File: src/rtl/change_dispenser.sv
// Coin hopper payout controller: greedy 50/10/5 coin requests with ack handshake and timeouts.
// Optional per-denomination coin tallies when COIN_TALLY_EN is defined.
module change_dispenser #(
  parameter int ACK_TIMEOUT = 250,
  parameter int GAP_CYCLES  = 25,
  parameter int MAX_AMOUNT  = 995
) (
  input  logic       clk,
  input  logic       reset,
  input  logic       start,
  input  logic [9:0] amount,
  input  logic       coin_ack,
  input  logic       clear_fault,
  output logic [2:0] coin_req,
  output logic [9:0] remaining,
  output logic       busy,
  output logic       done,
  output logic       reject,
  output logic       fault
`ifdef COIN_TALLY_EN
  ,
  output logic [7:0] tally_50,
  output logic [7:0] tally_10,
  output logic [7:0] tally_5
`endif
);

  localparam int TMAX = (ACK_TIMEOUT > GAP_CYCLES) ? ACK_TIMEOUT : GAP_CYCLES;
  localparam int TW   = (TMAX > 1) ? $clog2(TMAX) : 1;
  localparam logic [TW-1:0] ACK_LAST = TW'(ACK_TIMEOUT - 1);
  localparam logic [TW-1:0] GAP_LAST = TW'(GAP_CYCLES - 1);
  localparam logic [9:0]    MAX_AMT  = 10'(MAX_AMOUNT);

  typedef enum logic [2:0] {
    S_IDLE, S_SELECT, S_REQ, S_REL, S_GAP, S_DONE, S_FAULT
  } state_t;

  state_t        state, state_d;
  logic [TW-1:0] timer, timer_d;
  logic [2:0]    coin_req_d;
  logic [9:0]    remaining_d;
  logic          busy_d, done_d, reject_d, fault_d;
  logic [9:0]    denom;
  logic          amount_ok;

  assign amount_ok = ((amount % 10'd5) == 10'd0) && (amount <= MAX_AMT);

  always_comb begin
    case (coin_req)
      3'b100:  denom = 10'd50;
      3'b010:  denom = 10'd10;
      3'b001:  denom = 10'd5;
      default: denom = 10'd0;
    endcase
  end

  always_comb begin
    state_d     = state;
    timer_d     = timer;
    coin_req_d  = coin_req;
    remaining_d = remaining;
    busy_d      = busy;
    done_d      = 1'b0;
    reject_d    = 1'b0;
    fault_d     = fault;
    case (state)
      S_IDLE: begin
        if (start) begin
          if (amount_ok) begin
            remaining_d = amount;
            busy_d      = 1'b1;
            state_d     = S_SELECT;
          end else begin
            reject_d = 1'b1;
          end
        end
      end
      S_SELECT: begin
        if (remaining == 10'd0) begin
          state_d = S_DONE;
        end else begin
          if (remaining >= 10'd50)      coin_req_d = 3'b100;
          else if (remaining >= 10'd10) coin_req_d = 3'b010;
          else                          coin_req_d = 3'b001;
          timer_d = '0;
          state_d = S_REQ;
        end
      end
      S_REQ: begin
        if (coin_ack) begin
          // greedy selection guarantees remaining >= denom
          remaining_d = remaining - denom;
          coin_req_d  = 3'b000;
          timer_d     = '0;
          state_d     = S_REL;
        end else if (timer == ACK_LAST) begin
          coin_req_d = 3'b000;
          fault_d    = 1'b1;
          busy_d     = 1'b0;
          state_d    = S_FAULT;
        end else begin
          timer_d = timer + 1'b1;
        end
      end
      S_REL: begin
        if (!coin_ack) begin
          timer_d = '0;
          state_d = S_GAP;
        end else if (timer == ACK_LAST) begin
          fault_d = 1'b1;
          busy_d  = 1'b0;
          state_d = S_FAULT;
        end else begin
          timer_d = timer + 1'b1;
        end
      end
      S_GAP: begin
        if (timer == GAP_LAST) state_d = S_SELECT;
        else                   timer_d = timer + 1'b1;
      end
      S_DONE: begin
        done_d  = 1'b1;
        busy_d  = 1'b0;
        state_d = S_IDLE;
      end
      S_FAULT: begin
        // unpaid amount stays visible so upstream can restart with it
        if (clear_fault) begin
          fault_d = 1'b0;
          state_d = S_IDLE;
        end
      end
      default: state_d = S_IDLE;
    endcase
  end

  always_ff @(posedge clk or negedge reset) begin
    if (!reset) begin
      state     <= S_IDLE;
      timer     <= '0;
      coin_req  <= 3'b000;
      remaining <= 10'd0;
      busy      <= 1'b0;
      done      <= 1'b0;
      reject    <= 1'b0;
      fault     <= 1'b0;
    end else begin
      state     <= state_d;
      timer     <= timer_d;
      coin_req  <= coin_req_d;
      remaining <= remaining_d;
      busy      <= busy_d;
      done      <= done_d;
      reject    <= reject_d;
      fault     <= fault_d;
    end
  end

`ifdef COIN_TALLY_EN
  logic coin_taken;
  assign coin_taken = (state == S_REQ) && coin_ack;

  always_ff @(posedge clk or negedge reset) begin
    if (!reset) begin
      tally_50 <= 8'd0;
      tally_10 <= 8'd0;
      tally_5  <= 8'd0;
    end else if (coin_taken) begin
      if (coin_req[2] && tally_50 != 8'hff) tally_50 <= tally_50 + 8'd1;
      if (coin_req[1] && tally_10 != 8'hff) tally_10 <= tally_10 + 8'd1;
      if (coin_req[0] && tally_5  != 8'hff) tally_5  <= tally_5  + 8'd1;
    end
  end
`endif

endmodule

File: config.mk
export PLATFORM = ihp-sg13g2
export DESIGN_NAME = change_dispenser
export DESIGN_NICKNAME = d
export VERILOG_FILES = /design/src/rtl/change_dispenser.sv
export SDC_FILE = /design/constraint.sdc
export NUM_CORES = 1
export LEC_CHECK = 0
export BUFFER_PORTS_ARGS = -buffer_cell sg13g2_buf_4
export CORE_ASPECT_RATIO = 2
export CORE_MARGIN = 20
export CORE_UTILIZATION = 40
export DETAILED_ROUTE_END_ITERATION = 10
export PLACE_DENSITY_LB_ADDON = 0.15
export SYNTH_ARGS = -nofsm -noshare
export SYNTH_HDL_FRONTEND = slang
export SYNTH_SLANG_ARGS = --single-unit
File: constraint.sdc
create_clock -name clk -period 2.2 [get_ports clk]
set_input_delay 0.22 -clock clk [delete_from_list [all_inputs] [get_ports clk]]
set_output_delay 0.22 -clock clk [all_outputs]
set_load 0.01 [all_outputs]
==> flow_summary_export.csv, run 1 <==
group,metric,value,unit
final_layout,syn_to_final_growth,13.0,%
grt,grt_pass1_wl,16300,um
power_and_ir_drop,swShare,0.366,
die,io-pin-count,32,
sta,fmax,490,MHz
power_and_ir_drop,power_switching,0.914,mW
grt,grt_util_all_layers,0.0678,
final_layout,seq_area,1370,sq um
power_and_ir_drop,pwr-share-clk,0.116,
placement,dp_hpwl,8610,um
clock_tree,cts_tree,"done",
die,taps,0,
sta,finalHoldViolations,0,
routing,drtAntennaViolNets,0,
die,die_area,21800,sq um
sta,tightest_slew,385,ps
final_layout,final_common_cell,"o21ai_1",
clock_tree,clk_latency,140,ps
power_and_ir_drop,power_density,494,nW/um^2
critical_path,cp_max_fo,8,
yosys,syn_avg_cell_area,12.6,sq um
sta,finalSetupViolations,0,
critical_path,cp-end-kind,"flip-flop",
grt,grt_pass1_vias,2428,
final_layout,layout_common_cells,"o21ai_1 (42), nor2_1 (38), buf_4 (32), nand2_1 (31), inv_1 (30)",
power_and_ir_drop,leakage,371,nW
sta,fanout_violations,0,
routing,drc,0,
clock_tree,cts_num_sinks,28,
final_layout,instances_no_fill,403,
routing,viasPerCell,6.81,
clock_tree,clockBufferDepth,2,
yosys,yosys_warnings,1,
clock_tree,cts_root_buf,"buf_8",
power_and_ir_drop,ir_worst_vdd,5140,uV
yosys,netlist_area,4470,sq um
sta,slew_violations,0,
die,initial_core_util,0.419,
routing,totalWireLength,10400,um
final_layout,final_cell_area,5060,sq um
die,num_rows,38,
die,core_area,10700,sq um
power_and_ir_drop,comb_power_share,0.449,
placement,placed_cells,396,
yosys,synth_nets,369,
critical_path,crit_path_start_kind,"input port",
critical_path,worstSetupPathType,"input port to flip-flop",
min_path,hold_path_class,"input port to flip-flop",
final_layout,num_antenna_cells,0,
yosys,synthCells,354,
placement,gp_congestion,0.503,
routing,drt-initial-drc-count,221,
placement,placed_area,4920,sq um
power_and_ir_drop,internal_power,1.58,mW
power_and_ir_drop,power.total,2.50,mW
sta,finalSetupTns,0,ps
clock_tree,htreeDepth,2,
grt,overflow,0,
yosys,ys_ff_latch,28,
yosys,ys_seq_area_frac,0.307,
critical_path,worstPathRequired,2210,ps
sta,finClkSkew,1.33,ps
critical_path,r2r-start,"coin_req[2]",
die,die_w,115,um
clock_tree,cts_buffers,5,
critical_path,crit_arrival,2050,ps
sta,relSlewSlack,0.847,
clock_tree,clkTransAtPathRegs,30,ps
final_layout,nFillCells,680,
final_layout,multi_input_area,2750,sq um
placement,io_buffers,31,
yosys,yosysUniqueCellTypes,32,
final_layout,fin_nets,420,
grt,grt_max_degree,9,
job,maxCapViolCount,0,
die,dieHeight,190,um
grt,antenna_found_initial,0,
status,run_status,"completed",
routing,vias,2744,
final_layout,final_layout_size_suffix_gt1_frac,0.109,
power_and_ir_drop,seqPwrFrac,0.435,
routing,wl_per_cell,25.9,um
sta,period_minus_slack,2040,ps
routing,dr.pass1.iters,4,
sta,post-route-period-util,0.927,
min_path,worstHoldStart,"start",
critical_path,critPathLaunch,"amount[5]",
-- sequential cells by signal, indices dropped and copies added (netlist names) --
register and count:
state 3, busy 1, coin_req 3, reject 1
timer 8, fault 1, remaining 10, done 1
-- critical path: stages --
cell	delay [ps]
buf_4	80
buf_4	120
nand2b_1	80
a221oi_1	190
o21ai_1	160
buf_1	130
and2_1	100
a21o_1	120
a221oi_1	220
mux2_2	240
buf_1	150
a221oi_1	170
a221oi_1	60
-- kinds of logic (layout without fill, tap and decap cells) --
group,count (synthesis),in the layout,synth area share
buffers and inverters,44,93,0.0791
xor gates and xnor gates,9,9,0.0292
and+or+nand+nor,166,166,0.330
AOI/OAI and AO/OA,102,102,0.234
DFF,28,28,0.307
muxes,5,5,0.0211
-- cells in the mapped netlist, drive strengths merged --
cell / number / share of area
a21o: 8 / 0.023
a21oi: 30 / 0.062
a221oi: 13 / 0.042
a22oi: 9 / 0.022
and2: 9 / 0.018
and3: 4 / 0.011
and4: 1 / 0.0032
buf: 14 / 0.043
dfrbpq: 28 / 0.31
inv: 30 / 0.036
mux2: 5 / 0.021
nand2: 31 / 0.050
nand2b: 11 / 0.024
nand3: 12 / 0.024
nand3b: 7 / 0.020
nand4: 10 / 0.024
nor2: 38 / 0.062
nor2b: 8 / 0.016
nor3: 19 / 0.040
nor4: 10 / 0.024
o21ai: 42 / 0.085
or2: 6 / 0.013
xnor2: 8 / 0.026
xor2: 1 / 0.0032
-- area by class of cell --
type,count,area share
multi-input combinational,282,0.544
timing repair buffer,58,0.130
clock buffer,5,0.0233
sequential,28,0.271
inverter,30,0.0323
-- path summary, 6_finish.rpt --
kind                       cells past startpoint  slack (ps)            to
setup / recovery                              13         160  remaining[9]
hold / removal                                 3         260      state[0]
setup reg to reg                              10         300  remaining[9]
hold reg to reg                                1         300      timer[1]
max in group asynchronous                      3        1330          done
min in group asynchronous                      1         290   coin_req[2]
-- routing by layer --
metal,wire [um],GRT usage
Metal4,782,0.00320
Metal3,3420,0.0757
Metal5,0,0
Metal2,6230,0.206
-- repair_timing --
action | 4_1_cts | 5_1_grt
setup endpoints to repair | 0 | 2
hold buffers | 0 | 0
setup buffers | 0 | 2
resized for setup | 0 | 0
-- stage by stage --
stage               setup WS (ps)  hold WS, ps   util
finish                        161          256  0.473
CTS                           198          248  0.472
detailed placement           33.4          291  0.461
floorplan                     239          271      -
global route               -0.565          252  0.473
global placement             91.7          286  0.461
-- power by group through the flow --
stage                     Sequential [mW]  Combinational (mW)  Clock, mW
final                                1.09                1.12      0.291
after detailed placement             1.09                1.12          0
after global placement               1.09                1.12          0
after CTS                            1.09                1.13      0.295
after floorplan                      1.06               0.760          0
after global routing                 1.11                1.26      0.314
Power figures use the tool's default switching activity.
==> inputs of run 2 (changes only) <==
--- a/config.mk
+++ b/config.mk
@@ -7,7 +7,6 @@
 export LEC_CHECK = 0
 export BUFFER_PORTS_ARGS = -buffer_cell sg13g2_buf_4
 export CORE_ASPECT_RATIO = 2
-export CORE_MARGIN = 20
 export CORE_UTILIZATION = 40
 export DETAILED_ROUTE_END_ITERATION = 10
 export PLACE_DENSITY_LB_ADDON = 0.15
==> run 2 against run 1 <==
Global-route usage grew 0.76 points. Worst setup slack gained 30 ps. Total power is essentially flat. Clock skew is essentially flat. Wire length grew 3.0%. Critical path depth is the same. First-iteration DRC count shrank 18%. Cell count grew 0.25%.
==> flow_summary_export.csv, run 2 (same netlist as run 1, synthesis figures left out) <==
group,metric,value,unit
final_layout,seq_area,1370,sq um
critical_path,r2r_slack,290,ps
final_layout,nFillCells,722,
sta,finalSetupTns,0,ps
min_path,hold_path_class,"input port to flip-flop",
critical_path,reg2reg_depth,10,
die,io-pin-count,32,
routing,vias,2738,
clock_tree,cts_num_sinks,28,
clock_tree,htreeDepth,2,
clock_tree,cts_tree,"done",
critical_path,crit_arrival,2020,ps
sta,tightest_slew,395,ps
sta,relSlewSlack,0.842,
critical_path,worstSetupPathType,"input port to flip-flop",
grt,grt_pass1_vias,2528,
critical_path,r2r-start,"coin_req[2]",
routing,wl_per_cell,26.6,um
clock_tree,clkTransAtPathRegs,30,ps
die,core_area,11000,sq um
grt,grt_max_degree,9,
routing,drt-initial-drc-count,181,
grt,grt_pass1_wl,16900,um
die,num_rows,39,
sta,post-route-period-util,0.913,
critical_path,crit_path_start_kind,"input port",
final_layout,fin_util,0.462,
sta,period_minus_slack,2010,ps
die,initial_core_util,0.408,
sta,finClkSkew,1.72,ps
job,maxCapViolCount,0,
power_and_ir_drop,ir_worst_vdd,3490,uV
grt,overflow,0,
sta,finalHoldViolations,0,
clock_tree,cts_hold_buffers,0,
status,run_status,"completed",
final_layout,final_common_cell,"o21ai_1",
critical_path,worstPathRequired,2210,ps
min_path,worstHoldStart,"start",
die,dieHeight,185,um
die,taps,0,
routing,totalWireLength,10700,um
power_and_ir_drop,leakage,385,nW
final_layout,layout_common_cells,"o21ai_1 (42), nor2_1 (37), nand2_1 (31), buf_4 (31), inv_1 (30)",
routing,drc,0,
final_layout,largest_reg_flops,10,
placement,gp_congestion,0.518,
grt,grt_util_all_layers,0.0754,
clock_tree,cts_buffers,5,
routing,dr.pass1.iters,5,
power_and_ir_drop,power_density,494,nW/um^2
routing,viasPerCell,6.78,
final_layout,top_regs,"remaining: 10 flops, timer: 8 flops",
sta,finalSetupViolations,0,
clock_tree,clk_latency,140,ps
sta,rsz0062_at_grt,"false",
critical_path,cp-end-kind,"flip-flop",
placement,dp_hpwl,8930,um
final_layout,num_antenna_cells,0,
min_path,hold_path_end,"state[0]",
placement,io_buffers,31,
clock_tree,cts_root_buf,"buf_8",
routing,drtAntennaViolNets,0,
die,die_area,20300,sq um
final_layout,syn_to_final_growth,13.2,%
final_layout,multi_input_area,2750,sq um
critical_path,r2r-end,"remaining[9]",
final_layout,regMostFlops,"remaining",
sta,fanout_violations,0,
sta,slew_violations,0,
sta,fmax,498,MHz
min_path,hold_path_depth,3,
final_layout,final_layout_size_suffix_gt1_frac,0.114,
clock_tree,clockBufferDepth,2,
grt,antenna_found_initial,0,
final_layout,fin_nets,421,
die,die_w,110,um
critical_path,cp_max_fo,6,
-- run 2: cell types whose count changed in the layout (fill, tap and decap cells not counted), sizes merged --
cell  change
buf       +1
-- run 2: power breakdown --
part	switching, mW	total (mW)	internal [mW]
clock network	0.116	0.285	0.168
registers	0.146	1.08	0.934
logic	0.651	1.13	0.484
-- run 2: metal layers --
metal,track usage,vias up,part of all wire,wire [um]
Metal2,0.239,1236,0.60,6410
Metal1,-,1383,-,-
Metal3,0.0769,115,0.31,3350
Metal5,0,-,0.00074,8
Metal4,0.0108,4,0.091,973
-- run 2: worst max-delay path by stage --
| stage | startpoint | end | slack (ps) | cells after the start |
|---|---|---|---|---|
| 2_1_floorplan | amount[6] | remaining[0] | 240 | 12 |
| 3_3_place_gp | amount[6] | remaining[6] | 4 | 12 |
| 3_5_place_dp | amount[6] | remaining[3] | 20 | 12 |
| 4_1_cts | amount[6] | remaining[3] | 160 | 12 |
| 5_1_grt | amount[6] | remaining[9] | 10 | 13 |
| 6_report | amount[9] | remaining[9] | 190 | 13 |
-- run 2: what timing repair did --
action	in CTS	in global routing
setup buffers	0	0
gates resized for setup	0	1
setup endpoints to repair	0	6
endpoints found under the hold margin	0	0
-- run 2: cell type report --
type                            count  area share
Clock buffer                        5      0.0233
Timing Repair Buffer               59       0.130
Multi-Input combinational cell    282       0.544
Inverter                           30      0.0322
Sequential cell                    28       0.271
-- run 2: critical path: stages --
cell and delay (ps):
buf_4 70, nor3_2 140, nand3_1 180, buf_1 120
and2_1 90, nand4_1 70, nand2_1 160, a21o_1 150
a221oi_1 200, mux2_2 260, buf_1 140, a221oi_1 170
a221oi_1 60
-- run 2: metrics by stage --
stage | power (mW) | setup WS, ps | std cells | hold WS (ps) | cell area (sq um)
after floorplan | 1.82 | 239 | 354 | 271 | 4470
after global placement | 2.21 | 3.64 | 399 | 288 | 4940
final | 2.50 | 192 | 404 | 259 | 5060
after global routing | 2.69 | 10.3 | 404 | 254 | 5060
after detailed placement | 2.22 | 22.0 | 399 | 298 | 4940
after CTS | 2.52 | 161 | 404 | 253 | 5060
==> inputs of run 3 (changes only) <==
--- a/config.mk
+++ b/config.mk
@@ -7,7 +7,7 @@
 export LEC_CHECK = 0
 export BUFFER_PORTS_ARGS = -buffer_cell sg13g2_buf_4
 export CORE_ASPECT_RATIO = 2
-export CORE_UTILIZATION = 40
+export CORE_UTILIZATION = 45
 export DETAILED_ROUTE_END_ITERATION = 10
 export PLACE_DENSITY_LB_ADDON = 0.15
 export SYNTH_ARGS = -nofsm -noshare
==> run 3 against run 2 <==
Via count rose by 1.5%. Wire length decreased by 4.4%. Clock skew increased by 0.91 ps. Worst setup slack better by 25 ps. Cell area shrank 0.97%. Critical endpoint is now remaining[3]. Largest cell class unchanged.
==> flow_summary_export.csv, run 3 (same netlist as run 1, synthesis figures left out) <==
group,metric,value,unit
status,run_status,"completed",
die,num_rows,36,
routing,vias,2779,
die,io-pin-count,32,
clock_tree,cts_hold_buffers,0,
routing,drtAntennaViolNets,0,
final_layout,fin_nets,421,
grt,grt_pass1_wl,16200,um
power_and_ir_drop,leakage,300,nW
final_layout,largest_reg_flops,10,
final_layout,nFillCells,596,
clock_tree,clkTransAtPathRegs,50,ps
critical_path,critPathSlowestCell,"mux2_2",
clock_tree,cts_buffers,5,
critical_path,crit_buf_inv,5,
routing,wl_per_cell,25.4,um
clock_tree,postCtsSetupBuffers,0,
grt,grt_pass1_vias,2471,
placement,dp_hpwl,8400,um
power_and_ir_drop,internal_power,1.50,mW
sta,finClkSkew,2.63,ps
routing,dr.pass1.iters,4,
sta,post-route-period-util,0.901,
placement,placed_area,4940,sq um
power_and_ir_drop,seqPwrFrac,0.453,
power_and_ir_drop,comb_power_share,0.467,
power_and_ir_drop,ir_worst_vdd,4280,uV
final_layout,syn_to_final_growth,12.1,%
final_layout,num_antenna_cells,0,
sta,period_minus_slack,1980,ps
routing,viasPerCell,6.88,
min_path,hold_path_class,"input port to flip-flop",
routing,metal3_length,3330,um
routing,metal2Wirelength,5980,um
critical_path,crit_family,"buffers and inverters",
clock_tree,clockBufferDepth,2,
power_and_ir_drop,power_switching,0.897,mW
routing,totalWireLength,10300,um
final_layout,top_regs,"remaining: 10 flops, timer: 8 flops",
critical_path,crit_arrival,2050,ps
sta,finalWorstSetupSlack,217,ps
die,die_area,18600,sq um
clock_tree,ctsResizeCount,0,
clock_tree,cts_tree,"done",
routing,drt-initial-drc-count,232,
sta,hold-worst-slack,202,ps
sta,relSlewSlack,0.828,
critical_path,reg2reg_depth,10,
die,dieHeight,176,um
critical_path,r2r-start,"coin_req[2]",
placement,gp_congestion,0.489,
final_layout,final_layout_size_suffix_gt1_frac,0.111,
critical_path,worstSetupPathType,"input port to flip-flop",
final_layout,final_cell_area,5020,sq um
grt,grt_util_all_layers,0.0795,
final_layout,final_common_cell,"o21ai_1",
final_layout,layout_common_cells,"o21ai_1 (42), nor2_1 (38), buf_4 (36), nand2_1 (31), inv_1 (30)",
critical_path,max_stage_delay,260,ps
min_path,hold_path_end,"state[0]",
critical_path,r2r-end,"remaining[9]",
grt,grt_max_degree,9,
sta,rsz0062_at_grt,"false",
sta,fanout_violations,0,
sta,fmax,504,MHz
sta,finalHoldViolations,0,
die,initial_core_util,0.469,
final_layout,regMostFlops,"remaining",
die,core_area,9540,sq um
critical_path,worstPathRequired,2270,ps
grt,overflow,0,
critical_path,r2r_slack,280,ps
routing,drc,0,
placement,io_buffers,31,
clock_tree,cts_num_sinks,28,
grt,antenna_found_initial,0,
min_path,hold_path_depth,3,
routing,wl_metal4,955,um
clock_tree,cts_root_buf,"buf_4",
sta,finalSetupViolations,0,
power_and_ir_drop,swShare,0.375,
sta,finalSetupTns,0,ps
critical_path,crit_path_start_kind,"input port",
critical_path,cp-end-kind,"flip-flop",
job,maxCapViolCount,0,
min_path,worstHoldStart,"start",
power_and_ir_drop,power_density,478,nW/um^2
die,taps,0,
clock_tree,clk_latency,200,ps
critical_path,crit_chain,"buf_4 -> buf_1 -> buf_1 -> nand2_1 -> nor3_1 -> a221oi_1 -> nand3_1 -> nand2_1 -> buf_1 -> a221oi_1 -> mux2_2 -> a22oi_1 -> buf_2 -> a221oi_1",
die,die_w,106,um
sta,slew_violations,0,
placement,preCtsSetupSlack,49.7,ps
sta,tightest_slew,432,ps
power_and_ir_drop,pwr-share-clk,0.080,
clock_tree,htreeDepth,2,
critical_path,cp_max_fo,8,
run 3: cell types whose count changed in the layout (fill, tap and decap cells not counted):
cell,change
buf_8,-5
nor2_2,-1
buf_4,+5
nor2_1,+1
run 3: per-layer routing:
metal,track usage,share of wire,vias to the layer above
Metal5,0,0,-
Metal4,0.00840,0.093,0
Metal3,0.0828,0.32,122
Metal1,-,-,1385
Metal2,0.246,0.58,1272
run 3: per-stage QoR:
| step | util | cells | power [mW] |
|---|---|---|---|
| 4_1_cts | 0.526 | 404 | 2.40 |
| 3_3_place_gp | 0.518 | 399 | 2.19 |
| 3_5_place_dp | 0.518 | 399 | 2.20 |
| 5_1_grt | 0.526 | 404 | 2.58 |
| 6_report | 0.526 | 404 | 2.40 |
| 2_1_floorplan | - | 354 | 1.82 |
run 3: power by group through the flow:
| stage | combinational [mW] | clock [mW] | sequential (mW) |
|---|---|---|---|
| 2_1_floorplan | 0.760 | 0 | 1.06 |
| 3_3_place_gp | 1.10 | 0 | 1.09 |
| 3_5_place_dp | 1.11 | 0 | 1.09 |
| 4_1_cts | 1.11 | 0.197 | 1.08 |
| 5_1_grt | 1.25 | 0.217 | 1.11 |
| 6_report | 1.12 | 0.192 | 1.09 |
run 3: worst max-delay path by stage:
stage              start            to  slack, ps  cells after the start
5_1_grt        amount[9]  remaining[3]        120                     14
3_5_place_dp   amount[7]  remaining[3]         50                     13
4_1_cts        amount[7]  remaining[3]        270                     13
2_1_floorplan  amount[6]  remaining[0]        240                     12
6_report       amount[9]  remaining[3]        220                     14
3_3_place_gp   amount[9]  remaining[0]        100                     14
run 3: worst register-to-register path: stages (launching register included):
cell and delay, ps:
dfrbpq_1 280, nand2b_1 140, o21ai_1 150, nand2_1 100
a221oi_1 200, o21ai_1 210, nor3_1 250, nand4_1 160
a21o_1 130, o21ai_1 100, a221oi_1 80
run 3: cell type report:
| cell class | instances | area (sq um) | share of cell area |
|---|---|---|---|
| clock buffers | 5 | 72.6 | 0.0145 |
| inverters | 30 | 163 | 0.0326 |
| multi-input cells | 282 | 2750 | 0.548 |
| repair buffers | 59 | 659 | 0.131 |
| flip-flops and latches | 28 | 1370 | 0.274 |
